--- src/rtl/token_readout_rx.sv ---
// token_readout_rx: token-driven serial readout of chip hit words into a
// first-word-fall-through FIFO, with saturating hit and lost-word counters.
module token_readout_rx #(
  parameter int unsigned COL_BITS   = 6,
  parameter int unsigned ROW_BITS   = 8,
  parameter int unsigned TS_BITS    = 8,
  parameter int unsigned FIFO_DEPTH = 16,
  parameter int unsigned IDENT      = 0
) (
  input  logic        BUS_CLK,
  input  logic        RST,
  input  logic        CONF_EN,
  input  logic        CONF_GRAY_DIS,
  input  logic [7:0]  CONF_TOKEN_WAIT,
  input  logic [7:0]  CONF_READ_LEN,
  input  logic        RX_TOKEN,
  input  logic        RX_DATA,
  output logic        RX_FREEZE,
  output logic        RX_READ,
  output logic        RX_SCLK,
  input  logic        FIFO_READ,
  output logic        FIFO_EMPTY,
  output logic [31:0] FIFO_DATA,
  output logic [15:0] HIT_CNT,
  output logic [7:0]  LOST_CNT
);

  localparam int unsigned DATA_BITS  = COL_BITS + ROW_BITS + 2 * TS_BITS;
  localparam int unsigned AW         = $clog2(FIFO_DEPTH);
  localparam logic [7:0]  SHIFT_LAST = 8'(2 * DATA_BITS - 1);
  localparam logic [1:0]  IDENT_TAG  = 2'(IDENT);
  localparam logic [AW:0] PTR_ONE    = (AW + 1)'(1);

  typedef enum logic [2:0] {
    IDLE   = 3'd0,
    FREEZE = 3'd1,
    LOAD   = 3'd2,
    SHIFT  = 3'd3,
    STORE  = 3'd4
  } state_t;

  state_t               state_r;
  state_t               state_next_s;
  logic [7:0]           phase_r;
  logic [DATA_BITS-1:0] shift_r;
  logic [DATA_BITS-1:0] word_s;
  logic [DATA_BITS-1:0] mem_r [FIFO_DEPTH];
  logic [AW:0]          wr_ptr_r;
  logic [AW:0]          rd_ptr_r;
  logic                 full_s;
  logic                 empty_s;
  logic                 push_s;
  logic                 pop_s;
  logic                 write_s;
  logic [15:0]          hit_cnt_r;
  logic [7:0]           lost_cnt_r;
  logic                 freeze_s;
  logic                 read_s;
  logic                 sclk_s;
  logic [31:0]          fifo_data_s;

  function automatic logic [TS_BITS-1:0] gray2bin(input logic [TS_BITS-1:0] g);
    logic [TS_BITS-1:0] b;
    b[TS_BITS-1] = g[TS_BITS-1];
    for (int i = TS_BITS - 2; i >= 0; i--) begin
      b[i] = b[i+1] ^ g[i];
    end
    return b;
  endfunction

  // State register; the phase counter restarts at zero on every state entry
  always_ff @(posedge BUS_CLK) begin
    if (RST) begin
      state_r <= IDLE;
      phase_r <= 8'd0;
    end else begin
      state_r <= state_next_s;
      if (state_next_s != state_r) begin
        phase_r <= 8'd0;
      end else begin
        phase_r <= phase_r + 8'd1;
      end
    end
  end

  // Next-state logic; >= lets a lowered wait/length take effect immediately
  always_comb begin
    state_next_s = state_r;
    case (state_r)
      IDLE: begin
        if (CONF_EN && RX_TOKEN) state_next_s = FREEZE;
        else                     state_next_s = IDLE;
      end
      FREEZE: begin
        if (phase_r >= CONF_TOKEN_WAIT) state_next_s = LOAD;
        else                            state_next_s = FREEZE;
      end
      LOAD: begin
        if (phase_r >= CONF_READ_LEN) state_next_s = SHIFT;
        else                          state_next_s = LOAD;
      end
      SHIFT: begin
        if (phase_r >= SHIFT_LAST) state_next_s = STORE;
        else                       state_next_s = SHIFT;
      end
      STORE: begin
        if (CONF_EN && RX_TOKEN) state_next_s = FREEZE;
        else                     state_next_s = IDLE;
      end
      default: state_next_s = IDLE;
    endcase
  end

  // Chip control outputs decoded from the registered state only
  always_comb begin
    freeze_s = 1'b0;
    read_s   = 1'b0;
    sclk_s   = 1'b0;
    case (state_r)
      FREEZE: freeze_s = 1'b1;
      LOAD: begin
        freeze_s = 1'b1;
        read_s   = 1'b1;
      end
      SHIFT: begin
        freeze_s = 1'b1;
        sclk_s   = phase_r[0];
      end
      default: begin
        freeze_s = 1'b0;
        read_s   = 1'b0;
        sclk_s   = 1'b0;
      end
    endcase
  end

  // Deserializer: sample at the end of each cycle where the serial clock is high
  always_ff @(posedge BUS_CLK) begin
    if (RST) begin
      shift_r <= '0;
    end else if ((state_r == SHIFT) && phase_r[0]) begin
      shift_r <= {shift_r[DATA_BITS-2:0], RX_DATA};
    end
  end

  // Word formatting: optional gray decode of the two timestamp fields
  always_comb begin
    word_s = shift_r;
    if (!CONF_GRAY_DIS) begin
      word_s[DATA_BITS-1 -: TS_BITS]           = gray2bin(shift_r[DATA_BITS-1 -: TS_BITS]);
      word_s[DATA_BITS-TS_BITS-1 -: TS_BITS]   = gray2bin(shift_r[DATA_BITS-TS_BITS-1 -: TS_BITS]);
    end else begin
      word_s = shift_r;
    end
  end

  assign push_s  = (state_r == STORE);
  assign empty_s = (wr_ptr_r == rd_ptr_r);
  assign full_s  = (wr_ptr_r[AW] != rd_ptr_r[AW]) && (wr_ptr_r[AW-1:0] == rd_ptr_r[AW-1:0]);
  assign pop_s   = FIFO_READ && !empty_s;
  // Fullness is judged before the pop, so a push into a full FIFO is lost
  assign write_s = push_s && !full_s;

  // FIFO storage
  always_ff @(posedge BUS_CLK) begin
    if (write_s) begin
      mem_r[wr_ptr_r[AW-1:0]] <= word_s;
    end
  end

  // FIFO pointers
  always_ff @(posedge BUS_CLK) begin
    if (RST) begin
      wr_ptr_r <= '0;
      rd_ptr_r <= '0;
    end else begin
      if (write_s) wr_ptr_r <= wr_ptr_r + PTR_ONE;
      if (pop_s)   rd_ptr_r <= rd_ptr_r + PTR_ONE;
    end
  end

  // Saturating hit / lost counters
  always_ff @(posedge BUS_CLK) begin
    if (RST) begin
      hit_cnt_r  <= 16'd0;
      lost_cnt_r <= 8'd0;
    end else if (push_s) begin
      if (hit_cnt_r != 16'hFFFF) hit_cnt_r <= hit_cnt_r + 16'd1;
      if (full_s && (lost_cnt_r != 8'hFF)) lost_cnt_r <= lost_cnt_r + 8'd1;
    end
  end

  // Output word: stream tag on top, zero pad, data word at the bottom
  always_comb begin
    fifo_data_s                  = 32'd0;
    fifo_data_s[DATA_BITS-1:0]   = mem_r[rd_ptr_r[AW-1:0]];
    fifo_data_s[31:30]           = IDENT_TAG;
  end

  assign RX_FREEZE  = freeze_s;
  assign RX_READ    = read_s;
  assign RX_SCLK    = sclk_s;
  assign FIFO_EMPTY = empty_s;
  assign FIFO_DATA  = fifo_data_s;
  assign HIT_CNT    = hit_cnt_r;
  assign LOST_CNT   = lost_cnt_r;

endmodule

--- config.mk ---
export PLATFORM = ihp-sg13g2
export DESIGN_NAME = token_readout_rx
export DESIGN_NICKNAME = d
export VERILOG_FILES = /design/src/rtl/token_readout_rx.sv
export SDC_FILE = /design/constraint.sdc
export NUM_CORES = 1
export LEC_CHECK = 0
export BUFFER_PORTS_ARGS = -buffer_cell sg13g2_buf_2
export CORE_MARGIN = 20
export CORE_UTILIZATION = 61
export DETAILED_ROUTE_END_ITERATION = 16
export HOLD_SLACK_MARGIN = 0.12
export PLACE_DENSITY_LB_ADDON = 0.25
export SLEW_MARGIN = 20
export SYNTH_ARGS = -nofsm -noshare
export SYNTH_HDL_FRONTEND = slang
export SYNTH_SLANG_ARGS = --single-unit
export TNS_END_PERCENT = 10
--- constraint.sdc ---
create_clock -name BUS_CLK -period 1.6 [get_ports BUS_CLK]
set_input_delay 0.24 -clock BUS_CLK [delete_from_list [all_inputs] [get_ports BUS_CLK]]
set_output_delay 0.24 -clock BUS_CLK [all_outputs]
set_load 0.02 [all_outputs]
Yosys cells after proc, flatten, opt, wreduce, memory -nomap -nowiden
Memory sizes are Yosys's and may differ from the RTL's. A register that Yosys moved wholly into a read port is not among the register bits.
Index checks and enable logic that the tools add are counted.

word-level totals
  register bits after elaboration = 75
  bits in latches = 0
  RAM bits = 480
  bits in read-only memories = 0
  bits of input ports = 23
  output and inout bits = 60
  memories = 1

memories
  memory  words  width  read ports  clocked after Yosys merged registers in  wr ports  RTL line  source
  mem_r   16     30     1           1                                        1         47        logic [DATA_BITS-1:0] mem_r [FIFO_DEPTH];

cells by class
  add/subtract/negate cells = 5
  multipliers = 0
  div/mod/pow operators = 0
  order comparisons = 3
  eq/ne operators = 10
  shifts and indexed selects = 0
  multiplexer cells = 13
  bitwise operators = 14
  reduce and logical (&&, ||, !) cells = 14

operator list
  operator               count
  $add 16x1->16 const B  1
  $add 8x1->8 const B    2
  $ge 8x8->1             2
  $ne 16x16->1 const B   1
  $mux 15                1
  $xor 1x1->1            14
  $pmux 3 s4             1
  $add 5x1->5 const B    2
  $ge 8x6->1 const B     1
  $mux 4                 2
  $ne 8x8->1 const B     1
  $mux 1                 7
  $eq 3x2->1 const B     2
  $logic_and 1x1->1      6
  $eq 5x5->1             1
  $eq 4x4->1             1
  $reduce_and 2->1       2
  $reduce_or 2->1        2
  $eq 3x1->1 const B     1
  $eq 3x3->1 const B     1
  $logic_not 3->1        1
  $mux 3                 1
  $ne 3x3->1             1
  $reduce_or 3->1        1
  other kinds (3)        4

Depth between registers and ports, before layout
Gate-level depths: netlist of the first run.

  word-level depth = 8
  depth in mapped cells = 11
  gate-level depth less buffers = 6

Worst setup path after synthesis of the first run
No wires, ideal clock.

  path kind = flip-flop to output port
  start = reg (tool-made name)
  end = out FIFO_DATA[0]
  arrival time = 1,141 ps
  required time = 1,360 ps
  slack = 219 ps
  cell stages (with the launch flop) = 5
  buffers on the path = 2
  cell sequence = dfrbpq_1 -> buf_1 -> buf_1 -> mux4_1 -> mux4_1

RTL lines
  item       RTL line  source
  to (decl)  23        output logic [31:0] FIFO_DATA,

==> run summary, run 1 <==
Placer Congestion: 0.507
Metal2 wire length: 48800 microns
Setup TNS: -1010 ps
Fill cells: 2917
number of global-route vias before repair: 18090
worst-margin pin slew: 456 ps
Synth Area per Inst: 24.1 sq um
most common cell in the netlist: dfrbpq_1
max-cap viol count: 0
Main synth FF type: dfrbpq_1
max-fanout violation count: 1
drt first pass iters: 5
Starting DRT DRC Count: 812
RSZ-0062 raised after global routing: true
wire length on Metal3: 37000 microns
Pwr Density: 540 nW/um^2
# nets final: 2846
Initial Utilization: 61.8%
area fraction of the dominant cell type after synthesis: 56.1%
CTS Buf Count: 87
worst-path cell chain: buf_16, buf_16, buf_1, mux4_1, mux4_1, buf_8
Peak VDD IR: 0.0306 V
vias: 17121
initial antenna violation count: 0
Achievable Freq: 596 MHz
worst hold margin: 275 ps
crit-path max FO: 7
Synth Register Bits: 559
top layer in use: Metal5
largest net degree at the start of global routing: 17
multi-input gate area in the final layout: 18000 sq um
P_sw: 4520 uW
largest stage delay on the critical path: 240 ps
Overflow after GRT: 0
outcome: finished with violations
first-pass GRT wire length: 134000 microns
Setup Crit Path Kind: reg -> out
DIE AREA: 104000 sq um
Detailed Place HPWL: 63800 microns
DR WL/cell: 31.1 microns
Layout area overhead: 20.9%
sw frac: 14.2%
n_diodes: 0
Overall Global Routing Usage: 11.0%
deepest clock path buffer count: 3
sequential area share after synthesis: 56.1%
Sink Count: 559
CTS tree: done
Worst-Skew Late Latency: 320 ps
logic gate share of total power: 1.1%
Syn Inst Count: 2024
top cells by count, synth: dfrbpq_1 (559), mux2_1 (304), nand2_1 (192)
Leak: 1.75 uW
final period utilization: 105%
Well Taps: 0
drt drc: 0
failing checks: max-fanout violations, negative setup slack
slowest CP cell: dfrbpq_2
setup ws final: -78.6 ps
area leader, netlist: dfrbpq_1
Final Max Slew Viols: 0
Root Buffer: buf_16
Clk pwr share: 40.9%
wire length on Metal4: 2290 microns
register area: 27400 sq um
Seq pwr share: 58.0%
Tmin final: 1680 ps
setup violators final: 25
cell area after synthesis: 48800 sq um
Clock transition at path regs: 20 ps
Setup crit end kind: output port
final antenna-violating net count: 0
synth top area cells: dfrbpq_1 (56%), mux4_1 (12%), mux2_1 (11%)
Worst setup SP type: flip-flop
Yosys cell types: 38
Worst Hold Class: in -> reg
Final Hold Fails: 0
Core ar.: 78900 sq um
WL final: 88100 microns
vias per cell: 6.05
share of post-route cells with drive strength above 1: 13.1%
Die Width: 323 microns
critical path data required time: 1360 ps
Synth Warn #: 1
I/O Pins: 83
H-tree Lvls: 4
Cell Rows: 74
die height: 323 microns
Int Power: 27300 uW
Worst slew margin: 81.8%
Setup Skew: 9.80 ps
critical path arrival: 1440 ps
port buffer count: 80
==> cell families after synthesis <==
group | after synthesis | share of synthesized area [%]
mux | 454 | 23.0
compound gates | 253 | 4.85
xor+xnor | 60 | 1.79
buf+inv | 263 | 6.88
simple gates | 433 | 7.29
flops | 559 | 56.1
other cells | 2 | 0.0298
==> cells in the final DEF, fill, tap and decap left out, types with 5 or more instances in the layout <==
master      n
tiehi     559
dfrbpq_1  553
mux2_1    304
nand2_1   192
mux4_1    150
buf_1     148
buf_2     138
nor2_1    124
o21ai_1   121
a21oi_1   114
buf_16    114
buf_8      56
xnor2_1    37
buf_4      35
xor2_1     23
nand2b_1   20
inv_1      18
nand4_1    16
and2_1     16
nand3_1    15
nor2b_1    11
and4_1      8
nand3b_1    7
dfrbpq_2    6
nor4_2      5
a21o_1      5
a221oi_1    5
==> power groups by stage <==
| stage | clock [uW] | sequential [uW] | combinational (uW) |
|---|---|---|---|
| 4_1_cts | 13100 | 18500 | 312 |
| 6_report | 13000 | 18500 | 348 |
| 3_3_place_gp | 0 | 18600 | 298 |
| 2_1_floorplan | 0 | 18600 | 256 |
| 3_5_place_dp | 0 | 18600 | 304 |
| 5_1_grt | 13600 | 18500 | 394 |
==> flip-flops by register name, indices dropped and copies added, names as in the netlist, named ones only <==
register and count:
mem_r 480, shift_r 30, HIT_CNT 16, LOST_CNT 8, phase_r 8, rd_ptr_r 5
wr_ptr_r 5, state_r 3
==> area by class of cell <==
class	count	share of cell area, %
repair buffers	395	8.38
flip-flops and latches	559	46.5
tie cells	561	6.90
clock inverters	1	0.00923
clock buffers	97	7.46
multi-input cells	1200	30.6
inverters	19	0.182
==> per-stage QoR <==
| stage | utilization (%) | cells | setup slack, ps | instance area (sq um) | power, uW |
|---|---|---|---|---|---|
| floorplan | - | 2583 | 219 | 52800 | 18800 |
| global placement | 67.6 | 2721 | 66.1 | 53400 | 18900 |
| detailed placement | 67.6 | 2721 | 2.50 | 53400 | 18900 |
| CTS | 74.2 | 2825 | -119 | 58600 | 31800 |
| global route | 74.7 | 2832 | -150 | 59000 | 32400 |
| finish | 74.7 | 2832 | -78.6 | 59000 | 31800 |
==> worst max-delay path: cells and delay by family, from the launching register on <==
family | cells | cell delay [ps]
muxes | 2 | 480
buffers and inverters | 4 | 390
DFF | 1 | 240
==> final timing paths <==
path                 start  depth (start not counted)            end  slack (ps)
max reg2reg    shift_r[28]                          9   mem_r[5][22]          50
min                    RST                          3     shift_r[3]         270
max              flip-flop                          6   FIFO_DATA[7]         -80
min reg2reg  mem_r[10][14]                          2  mem_r[10][14]         270
==> routing by layer <==
layer   vias up  global-route usage (%)
Metal4        4                   0.222
Metal3      336                    16.9
Metal5        -                       0
Metal2     8011                    28.1
Metal1     8770                       -
==> repair_timing <==
action	in CTS	in global routing
hold buffers	1	0
hold endpoints to repair	1	0
pin swaps	2	20
endpoints found under the setup margin	41	253
setup buffers	5	7
gates cloned	0	0
resized for setup	74	54
Power figures use the tool's default switching activity.
==> inputs of run 2 (changes only) <==
--- a/config.mk
+++ b/config.mk
@@ -5,6 +5,7 @@
 export SDC_FILE = /design/constraint.sdc
 export NUM_CORES = 1
 export LEC_CHECK = 0
+export ABC_AREA = 1
 export BUFFER_PORTS_ARGS = -buffer_cell sg13g2_buf_2
 export CORE_MARGIN = 20
 export CORE_UTILIZATION = 61
==> run summary, run 2 <==
final antenna-violating net count: 0 (unchanged)
Overall Global Routing Usage: 13.2% (+2.2 points)
Main synth FF type: dfrbpq_1
commonest non-fill, non-tap cell in the layout: tiehi
worst hold margin: 257 ps (-18.0 ps)
DIE AREA: 105000 sq um (+0.41%)
Seq pwr share: 58.2% (+0.2 points)
RSZ-0062 raised after global routing: true
number of global-route vias before repair: 23304 (+29%)
Initial Utilization: 61.9% (+0.077 points)
Worst-Skew Late Latency: 320 ps (about the same)
Detailed Place HPWL: 77600 microns (+22%)
Synth Register Bits: 559 (unchanged)
Synth Warn #: 1 (unchanged)
Well Taps: 0 (unchanged)
logic gate share of total power: 1.6% (+0.5 points)
initial antenna violation count: 0 (unchanged)
cell area after synthesis: 49000 sq um (+0.46%)
top cells by count, synth: dfrbpq_1 (559), nand2_1 (475), o21ai_1 (474)
sequential area share after synthesis: 55.9% (-0.26 points)
H-tree Lvls: 4 (unchanged)
CTS Buf Count: 87 (unchanged)
Int Power: 27800 uW (+1.7%)
total power: 32500 uW (+2.0%)
Yosys cell types: 33 (-13%)
setup ws final: -222 ps (-144 ps)
Worst slew margin: 84.2% (+2.4 points)
Worst setup SP type: flip-flop
most frequent cells in the layout: tiehi (559), dfrbpq_1 (549), o21ai_1 (474)
Reg2Reg Setup Slack: -80 ps (-130 ps)
first-pass GRT wire length: 164000 microns (+23%)
Clk pwr share: 40.2% (-0.7 points)
Placer Congestion: 0.509 (+0.45%)
failing checks: max-fanout violations, negative setup slack
outcome: finished with violations
Tmin final: 1820 ps (+144 ps)
drt first pass iters: 5 (unchanged)
vias per cell: 6.07 (+0.48%)
Root Buffer: buf_16
Peak VDD IR: 0.0211 V (-31%)
# nets final: 3998 (+40%)
n_diodes: 0 (unchanged)
worst-margin pin slew: 396 ps (-59.9 ps)
DR WL/cell: 27.5 microns (-12%)
Starting DRT DRC Count: 1571 (+93%)
synth top area cells: dfrbpq_1 (56%), o21ai_1 (8.8%), nand2_1 (7.0%)
Leak: 1.54 uW (-12%)
most common cell in the netlist: dfrbpq_1
Setup Skew: 6.07 ps (-3.72 ps)
Core ar.: 79200 sq um (+0.34%)
final period utilization: 114% (+9.0 points)
critical path arrival: 1580 ps (+140 ps)
Cell Rows: 74 (unchanged)
Setup Crit Path Kind: reg -> out
P_sw: 4680 uW (+3.7%)
die height: 323 microns (+0.20%)
Syn Inst Count: 3037 (+50%)
share of post-route cells with drive strength above 1: 13.7% (+0.66 points)
largest net degree at the start of global routing: 17 (unchanged)
crit-path max FO: 6 (-1)
Layout area overhead: 28.4%
WL final: 109000 microns (+24%)
Sink Count: 559 (unchanged)
Clock transition at path regs: 20 ps (about the same)
Setup crit end kind: output port
area fraction of the dominant cell type after synthesis: 55.9% (-0.26 points)
Final Max Slew Viols: 0 (unchanged)
setup violators final: 43 (+72%)
CTS tree: done
port buffer count: 80 (unchanged)
Die Width: 323 microns (+0.20%)
Worst Hold Class: in -> reg
max-cap viol count: 0 (unchanged)
I/O Pins: 83 (unchanged)
deepest clock path buffer count: 3 (unchanged)
max-fanout violation count: 1 (unchanged)
Pwr Density: 516 nW/um^2 (-4.4%)
Final Hold Fails: 0 (unchanged)
Overflow after GRT: 0 (unchanged)
vias: 24200 (+41%)
critical path data required time: 1360 ps (about the same)
area leader, netlist: dfrbpq_1
max FFs per register: 480 (unchanged)
Achievable Freq: 549 MHz (-7.9%)
drt drc: 0 (unchanged)
Synth Area per Inst: 16.1 sq um (-33%)
sw frac: 14.4% (+0.23 points)
## run 2: changes by cell type after synthesis, moves of 40 or more
| cell | previous run | this run |
|---|---|---|
| inv_1 | 18 | 253 |
| o21ai_1 | 121 | 474 |
| a21oi_1 | 115 | 298 |
| mux4_1 | 150 | 0 |
| mux2_1 | 304 | 130 |
| buf_8 | 41 | 1 |
| nand3_1 | 15 | 235 |
| buf_1 | 99 | 215 |
| nand2_1 | 192 | 475 |
## run 2: final cells by class
type / count / area (sq um)
clock buffers: 97 / 4400
repair buffers: 565 / 7290
clock inverters: 1 / 5.44
multi-input cells: 1946 / 18300
tie cells: 561 / 4070
flip-flops and latches: 559 / 27400
fillers: 2970 / 16300
inverters: 255 / 1410
## run 2: metal layers
layer	routed length, microns	up-vias	global-route usage [%]
Metal2	56500	11234	33.5
Metal5	85	-	0
Metal1	-	11834	-
Metal4	7360	14	0.614
Metal3	45500	1118	20.0
## run 2: per-stage QoR
step,instances,setup slack (ps),utilization [%],cell area (sq um),TNS (ps)
after floorplan,3596,-5.51,-,53100,-5.51
final,3984,-222,79.4,62900,-3770
after global placement,3859,73.4,71.5,56600,0
after detailed placement,3860,-73.0,71.5,56600,-1710
after global routing,3984,-358,79.4,62900,-9700
after CTS,3963,-204,78.3,62000,-4610
## run 2: power groups by stage
| stage | sequential (uW) | clock (uW) | combinational [uW] |
|---|---|---|---|
| 2_1_floorplan | 19000 | 0 | 355 |
| 3_3_place_gp | 19000 | 0 | 436 |
| 3_5_place_dp | 19000 | 0 | 453 |
| 4_1_cts | 18900 | 13100 | 466 |
| 5_1_grt | 18900 | 13600 | 579 |
| 6_report | 18900 | 13100 | 516 |
## run 2: what timing repair did
action                                 CTS  global route
pin swaps                               35            73
resized for setup                      162           125
setup endpoints to repair              233           384
endpoints found under the hold margin    5             0
setup buffers                            3            26
hold buffers                             2             0
## run 2: final timing paths
path | from | endpoint | cells after the start
min | FIFO_READ | rd_ptr_r[0] | 5
max reg2reg | HIT_CNT[1] | HIT_CNT[13] | 11
max | flip-flop | FIFO_DATA[22] | 10
min reg2reg | mem_r[4][11] | mem_r[4][11] | 2
## run 2: cells by family (layout without fill, tap and decap cells)
family | count (synthesis) | after routing | share of synthesized area, %
muxes | 130 | 130 | 4.81
other | 2 | 561 | 0.0296
DFF | 559 | 559 | 55.9
and+or+nand+nor | 975 | 975 | 15.9
buffers and inverters | 530 | 918 | 7.24
AOI/OAI and AO/OA | 809 | 809 | 15.2
xor gates and xnor gates | 32 | 32 | 0.948
## run 2: worst max-delay path, cell delays in order, from the launching register on
cell and delay [ps]:
dfrbpq_2 230, buf_8 110, buf_16 70, buf_1 90
buf_8 90, a21oi_1 60, o21ai_1 80, nand3_1 150
and2_1 110, a22oi_1 130, buf_2 150
==> inputs of run 3 (changes only) <==
--- a/config.mk
+++ b/config.mk
@@ -7,6 +7,7 @@
 export LEC_CHECK = 0
 export ABC_AREA = 1
 export BUFFER_PORTS_ARGS = -buffer_cell sg13g2_buf_2
+export CORE_ASPECT_RATIO = 1.1
 export CORE_MARGIN = 20
 export CORE_UTILIZATION = 61
 export DETAILED_ROUTE_END_ITERATION = 16
==> run summary, run 3 (synthesis gave the netlist of run 2 again) <==
outcome: finished with violations
failing checks: max-fanout violations, negative setup slack
Reg-to-Reg End: HIT_CNT[13]
max-cap viol count: 0 (unchanged)
Well Taps: 0 (unchanged)
Worst setup SP type: flip-flop
Placer Congestion: 0.507 (-0.35%)
Detailed Place HPWL: 78400 microns (+0.92%)
max-fanout violation count: 1 (unchanged)
Starting DRT DRC Count: 1830 (+16%)
drt first pass iters: 5 (unchanged)
Tmin final: 1740 ps (-77.8 ps)
DIE AREA: 105000 sq um (about the same)
initial antenna violation count: 0 (unchanged)
Layout area overhead: 28.1%
cell area after placement: 56500 sq um (-0.20%)
final design instance area without fill: 62800 sq um (-0.20%)
Clock transition at path regs: 30 ps (about the same)
CTS tree: done
H-tree Lvls: 4 (unchanged)
crit-path max FO: 8 (+2)
vias per cell: 6.06 (-0.16%)
slowest CP cell: dfrbpq_2
Final Max Slew Viols: 0 (unchanged)
Pwr Density: 517 nW/um^2 (+0.18%)
Setup Skew: 9.25 ps (+3.17 ps)
Leak: 1.51 uW (-2.1%)
first-pass GRT wire length: 164000 microns (about the same)
Root Buffer: buf_16
post-route core utilization: 80.0% (+0.54 points)
max FFs per register: 480 (unchanged)
n_diodes: 0 (unchanged)
# nets final: 4005 (+0.18%)
vias: 24203 (+0.012%)
Reg2Reg Setup Slack: -40 ps (+40 ps)
most frequent cells in the layout: tiehi (559), dfrbpq_1 (554), o21ai_1 (474)
critical path arrival: 1500 ps (-80 ps)
setup ws final: -145 ps (+77.8 ps)
Peak VDD IR: 0.0129 V (-39%)
Worst Setup EP: FIFO_DATA[0]
worst hold margin: 230 ps (-27.5 ps)
setup violators final: 42 (-2.3%)
number of global-route vias before repair: 23337 (+0.14%)
die height: 337 microns (+4.3%)
Setup crit end kind: output port
port buffer count: 80 (unchanged)
Sink Count: 559 (unchanged)
final antenna-violating net count: 0 (unchanged)
RSZ-0062 raised after global routing: true
worst-path cell chain: buf_8, buf_16, buf_16, buf_2, nand2_1, nand3_1, and2_1, a21oi_1, a22oi_1, buf_2
Worst-Skew Late Latency: 330 ps (about the same)
Core ar.: 78500 sq um (-0.88%)
FF-to-FF path depth: 12 (+1)
I/O Pins: 83 (unchanged)
Setup Crit Path Kind: reg -> out
Overall Global Routing Usage: 13.2% (-0.036 points)
DR WL/cell: 27.4 microns (-0.32%)
Worst Hold Class: in -> reg
worst-margin pin slew: 476 ps (+79.1 ps)
largest stage delay on the critical path: 190 ps (-40 ps)
placed insts: 3871 (+0.28%)
largest net degree at the start of global routing: 17 (unchanged)
Achievable Freq: 573 MHz (+4.5%)
Cell Rows: 77 (+4.1%)
Initial Utilization: 62.4% (+0.55 points)
CTS Buf Count: 87 (unchanged)
WL final: 109000 microns (-0.14%)
Finished Layout Cells: 3991 (+0.18%)
critical path data required time: 1360 ps (about the same)
commonest non-fill, non-tap cell in the layout: tiehi
Final Hold Fails: 0 (unchanged)
Worst slew margin: 81.0% (-3.2 points)
reg2reg start: HIT_CNT[0]
final period utilization: 109% (-4.9 points)
drt drc: 0 (unchanged)
Die Width: 310 microns (-4.1%)
share of post-route cells with drive strength above 1: 13.6% (-0.15 points)
deepest clock path buffer count: 3 (unchanged)
Overflow after GRT: 0 (unchanged)
## run 3: cell count changes in the layout (fill, tap and decap cells not counted), moves of 3 or more
cell	delta
buf_1	+8
inv_2	-3
dfrbpq_2	-5
a21oi_1	-11
buf_2	-4
dfrbpq_1	+5
nand2_2	-3
nand2_1	+3
and2_1	+3
buf_16	-13
a21oi_2	+11
buf_8	+19
buf_4	-3
and2_2	-3
## run 3: area by class of cell
type / instances / area, sq um
sequential: 559 / 27400
multi-input combinational: 1946 / 18400
fill: 2858 / 15700
timing repair buffer: 572 / 7130
clock buffer: 97 / 4400
tie: 561 / 4070
inverter: 255 / 1420
clock inverter: 1 / 5.44
## run 3: critical path, delay by kind of cell (launching register included)
| family | cells | cell delay [ps] |
|---|---|---|
| AND/OR/NAND/NOR | 3 | 210 |
| AO/OA/AOI/OAI | 2 | 250 |
| flip-flops | 1 | 190 |
| buffers and inverters | 5 | 520 |
## run 3: how the worst min path moves through the flow
stage,startpoint,end,slack [ps],cells past startpoint
floorplan,mem_r[0][10],mem_r[0][10],270,2
global placement,mem_r[0][11],mem_r[0][11],280,2
detailed placement,mem_r[10][7],mem_r[10][7],280,2
CTS,FIFO_READ,rd_ptr_r[0],190,5
global route,FIFO_READ,rd_ptr_r[0],230,5
finish,FIFO_READ,rd_ptr_r[0],230,5
## run 3: report_power, final
part	switching [uW]	total (uW)	internal (uW)
logic	342	511	169
clock network	4270	13100	8790
registers	70.5	18900	18800
## run 3: per-stage QoR
stage | total power, uW | setup WS, ps | setup TNS (ps)
3_5_place_dp | 19500 | -259 | -3270
6_report | 32500 | -145 | -2920
5_1_grt | 33000 | -277 | -9970
4_1_cts | 32400 | -209 | -5370
2_1_floorplan | 19400 | -5.51 | -5.51
3_3_place_gp | 19500 | 9.86 | 0
## run 3: timing repair
item                       4_1_cts  5_1_grt
hold endpoints to repair         4        0
setup endpoints to repair       52      454
pin swaps                       21       83
resized for setup               84      212
setup buffers                    1       21
hold buffers                     2        0
## run 3: metal layers
layer   global-route usage [%]  routed length (microns)  vias to the layer above
Metal5                       0                       89                        -
Metal4                   0.793                     7560                       10
Metal3                    19.1                    44000                     1060
Metal2                    34.5                    57600                    11273
Metal1                       -                        -                    11860
